## src/rtl/regs_param.sv

```systemverilog
// Parametrised 2R/1W register file with byte enables, write bypass,
// optional hardwired zero entry and a one-entry-per-cycle bulk clear.
module regs_param #(
    parameter int DATA_W   = 32,
    parameter int ADDR_W   = 5,
    parameter int ZERO_REG = 1,
    parameter int BYPASS   = 1
) (
    input  logic              Clk,
    input  logic              Reset,
    input  logic [ADDR_W-1:0] R_Addr_A,
    input  logic [ADDR_W-1:0] R_Addr_B,
    output logic [DATA_W-1:0] R_Data_A,
    output logic [DATA_W-1:0] R_Data_B,
    input  logic [ADDR_W-1:0] W_Addr,
    input  logic [DATA_W-1:0] W_Data,
    input  logic [DATA_W/8-1:0] W_Byte_En,
    input  logic              Write_reg,
    input  logic              Clear_req,
    output logic              Busy,
    output logic              Write_drop
);

    localparam int DEPTH = 2 ** ADDR_W;
    localparam int NB    = DATA_W / 8;
    localparam logic [ADDR_W-1:0] LAST = '1;

    typedef enum logic {IDLE, CLEAR} state_t;

    state_t            state;
    logic [ADDR_W-1:0] cnt;
    logic [DATA_W-1:0] mem [DEPTH];

    function automatic logic [DATA_W-1:0] merge(
        input logic [DATA_W-1:0] old_word,
        input logic [DATA_W-1:0] new_word,
        input logic [NB-1:0]     en
    );
        logic [DATA_W-1:0] res;
        res = old_word;
        for (int b = 0; b < NB; b++) begin
            if (en[b]) res[8*b +: 8] = new_word[8*b +: 8];
        end
        return res;
    endfunction

    function automatic logic zero_hit(input logic [ADDR_W-1:0] addr);
        return (ZERO_REG != 0) && (addr == '0);
    endfunction

    logic write_ok;
    assign write_ok = Write_reg && (state == IDLE) && !zero_hit(W_Addr);

    function automatic logic [DATA_W-1:0] rd(input logic [ADDR_W-1:0] addr);
        logic [DATA_W-1:0] res;
        res = mem[addr];
        if (zero_hit(addr)) begin
            res = '0;
        end else if ((BYPASS != 0) && write_ok && (W_Addr == addr)) begin
            res = merge(mem[addr], W_Data, W_Byte_En);
        end
        return res;
    endfunction

    assign R_Data_A = rd(R_Addr_A);
    assign R_Data_B = rd(R_Addr_B);

    always_ff @(posedge Clk or posedge Reset) begin
        if (Reset) begin
            for (int i = 0; i < DEPTH; i++) mem[i] <= '0;
            state      <= IDLE;
            cnt        <= '0;
            Busy       <= 1'b0;
            Write_drop <= 1'b0;
        end else begin
            Write_drop <= 1'b0;
            unique case (state)
                IDLE: begin
                    if (write_ok) begin
                        mem[W_Addr] <= merge(mem[W_Addr], W_Data, W_Byte_En);
                    end
                    if (Clear_req) begin
                        state <= CLEAR;
                        cnt   <= '0;
                        Busy  <= 1'b1;
                    end
                end
                CLEAR: begin
                    mem[cnt]   <= '0;
                    Write_drop <= Write_reg && (|W_Byte_En);
                    if (cnt == LAST) begin
                        state <= IDLE;
                        cnt   <= '0;
                        Busy  <= 1'b0;
                    end else begin
                        cnt <= cnt + 1'b1;
                    end
                end
                default: state <= IDLE;
            endcase
        end
    end

endmodule

```

## config.mk

```make
export PLATFORM = ihp-sg13g2
export DESIGN_NAME = regs_param
export DESIGN_NICKNAME = d
export VERILOG_FILES = /design/src/rtl/regs_param.sv
export SDC_FILE = /design/constraint.sdc
export NUM_CORES = 2
export LEC_CHECK = 0
export BUFFER_PORTS_ARGS = -buffer_cell sg13g2_buf_2
export CAP_MARGIN = 20
export CORE_MARGIN = 24
export CORE_UTILIZATION = 50
export CTS_CLUSTER_DIAMETER = 100
export DETAILED_ROUTE_END_ITERATION = 8
export GPL_TIMING_DRIVEN = 0
export PLACE_DENSITY = 0.67
export SYNTH_ARGS = -nofsm -noshare
export SYNTH_HDL_FRONTEND = slang
export SYNTH_SLANG_ARGS = --single-unit
```

## constraint.sdc

```tcl
create_clock -name Clk -period 25.6 [get_ports Clk]
set_input_delay 5.12 -clock Clk [delete_from_list [all_inputs] [get_ports Clk]]
set_output_delay 5.12 -clock Clk [all_outputs]
set_load 0.01 [all_outputs]
```

==> reports/qor.yml <==
sta:
  layout_min_cycle_time_ps: 14710
  hold_viol_final: 0
  setup_violations: 0
  worst_slack_ps: 10890
  drv_fanout: 3
  slew_viol_final: 0
  post-route-period-util: 0.575
  fin_skew_ps: 58.4
  worst_pin_slew_ps: 1380
  rsz0062_at_grt: "false"
  max_slew_margin: 0.449
  fmax_mhz: 68.0
critical_path:
  cp-start-kind: "input pin"
  crit_required_ps: 20480
  reg2reg_slack_ps: 22820
  arrival_ps: 9590
  crit_fanout: 8
  endpoint_kind: "primary output"
  critPathKind: "input pin to primary output"
  r2r_cells: 12
finish:
  drive_above_1_share: 0.129
  fillers: 12500
  syn2layout_area_growth_pct: 12.6
  fin_area_mm2: 0.139
  layout_commonest_cell: "o21ai_1"
  nNetsFinal: 7717
  final_cells: 7683
  final_cell_mix: "o21ai_1 (1,146), nand2_1 (1,085), dfrbpq_1 (1,032), buf_1 (968), mux4_1 (565)"
floorplan:
  num_rows: 130
  taps: 0
  die_area_mm2: 0.296
  start_util: 0.505
  top_level_ports: 121
  dieWidth_um: 544
  core_mm2: 0.244
  chipHeight_um: 544
logic_synthesis:
  synth_mux_area_frac: 0.216
  synth_comb_area_leader: "multiplexers"
  yosysWarnings: 1
  synth_cells: 6567
  synthFlopType: "dfrbpq_1"
  synth.cell_area_mm2: 0.123
  avgSynthCellArea_um2: 18.7
  yosysUniqueCellTypes: 40
  yosys.area_share.simple: 0.147
  ys_ff_latch: 1032
  ys_seq_area_frac: 0.411
  synth-compound-area-share: 0.132
  syn_nets: 6622
  yosys.area_share.xor_xnor: 0.00165
global_route:
  grt_use_metal3: 0.406
  busiest_layer: "Metal2"
  grt_pass1_wl_mm: 842
  antenna_found_initial: 11
  track_usage: 0.285
  use_metal4: 0.204
  grt_pass1_vias: 67400
  overflow: 0
  use_metal2: 0.460
  grt_start_max_net_pins: 17
clock_network:
  cts_setup_buffers: 0
  cts_root_buf: "buf_16"
  clock_latency_ps: 520
  cts_tree: "built"
  hold_buffers: 0
  cts_resized: 0
  htreeDepth: 5
  clk_pin_slew_ps: 20
  numCtsBuffers: 182
  clkSinkCount: 1032
  cts_buffer_depth: 4
routing:
  vias: 79400
  dr.pass1.iters: 9
  drt-initial-drc-count: 16200
  wl_mm: 684
  post_drt_wl_per_cell_um: 89.0
  final_antenna_net_count: 0
  route.detailed.drc: 2
  via_per_inst: 10.3
worst_hold_path:
  hp-class: "register to register"
  hold_depth: 1
placement:
  place_congestion: 0.817
  dp_hpwl_mm: 549
  io_buffer_count: 104
  dp_slack_ps: 11340
  post_dp_cell_area_mm2: 0.130
  place_inst: 7478
power:
  pwr-share-seq: 0.488
  vdd_drop_max_mv: 1.56
  switching_share: 0.249
  power.density_mw_per_mm2: 36.6
  power_switching_uw: 1270
  power.leakage_uw: 7.56
  comb_power_share: 0.186
  p_int_uw: 3800
  clock_power_share: 0.326
run:
  drv_cap: 0
run_status:
  violations: "design-rule violations, max-fanout violations"
  outcome: "finished with violations"
## routing by layer
metal / wire length (µm) / up-vias
Metal1: - / 27500
Metal5: 86200 / -
Metal3: 242000 / 10600
Metal4: 164000 / 5755
Metal2: 192000 / 35400
## cells by family (layout without fill, tap and decap cells)
| logic type | count (synthesis) | count (layout) |
|---|---|---|
| xor+xnor | 14 | 14 |
| other cells | 0 | 6 |
| flops | 1032 | 1032 |
| compound gates | 1663 | 1663 |
| simple gates | 2161 | 2161 |
| mux | 842 | 842 |
| buf+inv | 855 | 1965 |
## synth_stat cells, types with 2 or more instances
cell type / count / area share
o21ai_1: 1146 / 0.084
nand2_1: 1085 / 0.064
dfrbpq_1: 1032 / 0.41
mux4_1: 565 / 0.17
buf_2: 295 / 0.022
mux2_1: 277 / 0.041
nand3_1: 234 / 0.017
nand2b_1: 208 / 0.015
a22oi_1: 196 / 0.017
nor2_1: 169 / 0.010
buf_8: 166 / 0.032
buf_1: 164 / 0.0097
buf_4: 164 / 0.019
and2_1: 143 / 0.011
a21oi_1: 128 / 0.0094
a21o_1: 111 / 0.011
a221oi_1: 81 / 0.0096
nor2b_1: 81 / 0.0060
nand4_1: 67 / 0.0059
inv_1: 38 / 0.0017
and4_1: 34 / 0.0040
nor3_1: 27 / 0.0020
and3_1: 23 / 0.0024
buf_16: 23 / 0.0085
nor4_1: 19 / 0.0017
or4_1: 16 / 0.0019
nor2_2: 15 / 0.0013
or2_1: 9 / 0.00066
xor2_1: 9 / 0.0011
nand3b_1: 8 / 0.00083
nor4_2: 8 / 0.0014
nand2_2: 7 / 0.00062
xnor2_1: 5 / 0.00059
inv_2: 4 / 0.00024
or3_1: 4 / 0.00041
nor2b_2: 2 / 0.00021
## state kept, by name (all words and copies together) (netlist names)
| signal | cells |
|---|---|
| state | 1 |
| cnt | 5 |
| Busy | 1 |
| Write_drop | 1 |
| mem | 1024 |
## final cells by class
type                    instances  area, µm²  area share
multi-input cells            4680      61100       0.441
flip-flops and latches       1032      50600       0.365
plain buffers                 812      11200      0.0808
clock buffers                 190       8620      0.0622
repair buffers                911       6850      0.0494
inverters                      43        247     0.00178
clock inverters                 9       58.1    0.000419
diodes                          6       32.7    0.000236
## stage by stage
stage / hold WS (ps) / total power (µW) / TNS [ps] / utilization
2_1_floorplan: 276 / 3050 / 0 / -
3_3_place_gp: 288 / 3430 / -3937980 / 0.509
3_5_place_dp: 293 / 3350 / 0 / 0.533
4_1_cts: 300 / 4950 / 0 / 0.569
5_1_grt: 313 / 5060 / 0 / 0.569
6_report: 302 / 5080 / 0 / 0.569
## path summary, 6_finish.rpt
| check | startpoint | end |
|---|---|---|
| max in group asynchronous | Reset | mem[500] |
| worst min register to register | mem[1006] | mem[1006] |
| worst min-delay path | mem[1006] | mem[1006] |
| min in group asynchronous | Reset | mem[950] |
| worst max register to register | state | mem[878] |
| worst max-delay path | R_Addr_B[2] | R_Data_B[2] |
## worst max-delay path, stage by stage
cell and delay (ps):
buf_2 110, buf_4 120, buf_1 330, buf_4 240, buf_1 420, buf_4 290, buf_1 530, buf_4 330
buf_1 770, mux4_1 290, mux4_1 260, nand3_1 270, o21ai_1 210, buf_2 150
## power groups by stage
| stage | clock network, µW | registers [µW] | logic [µW] |
|---|---|---|---|
| 2_1_floorplan | 0 | 2560 | 491 |
| 3_3_place_gp | 0 | 2650 | 778 |
| 3_5_place_dp | 0 | 2480 | 864 |
| 4_1_cts | 1620 | 2470 | 867 |
| 5_1_grt | 1680 | 2480 | 906 |
| 6_report | 1660 | 2480 | 945 |
(Power assumes the default switching activity.)
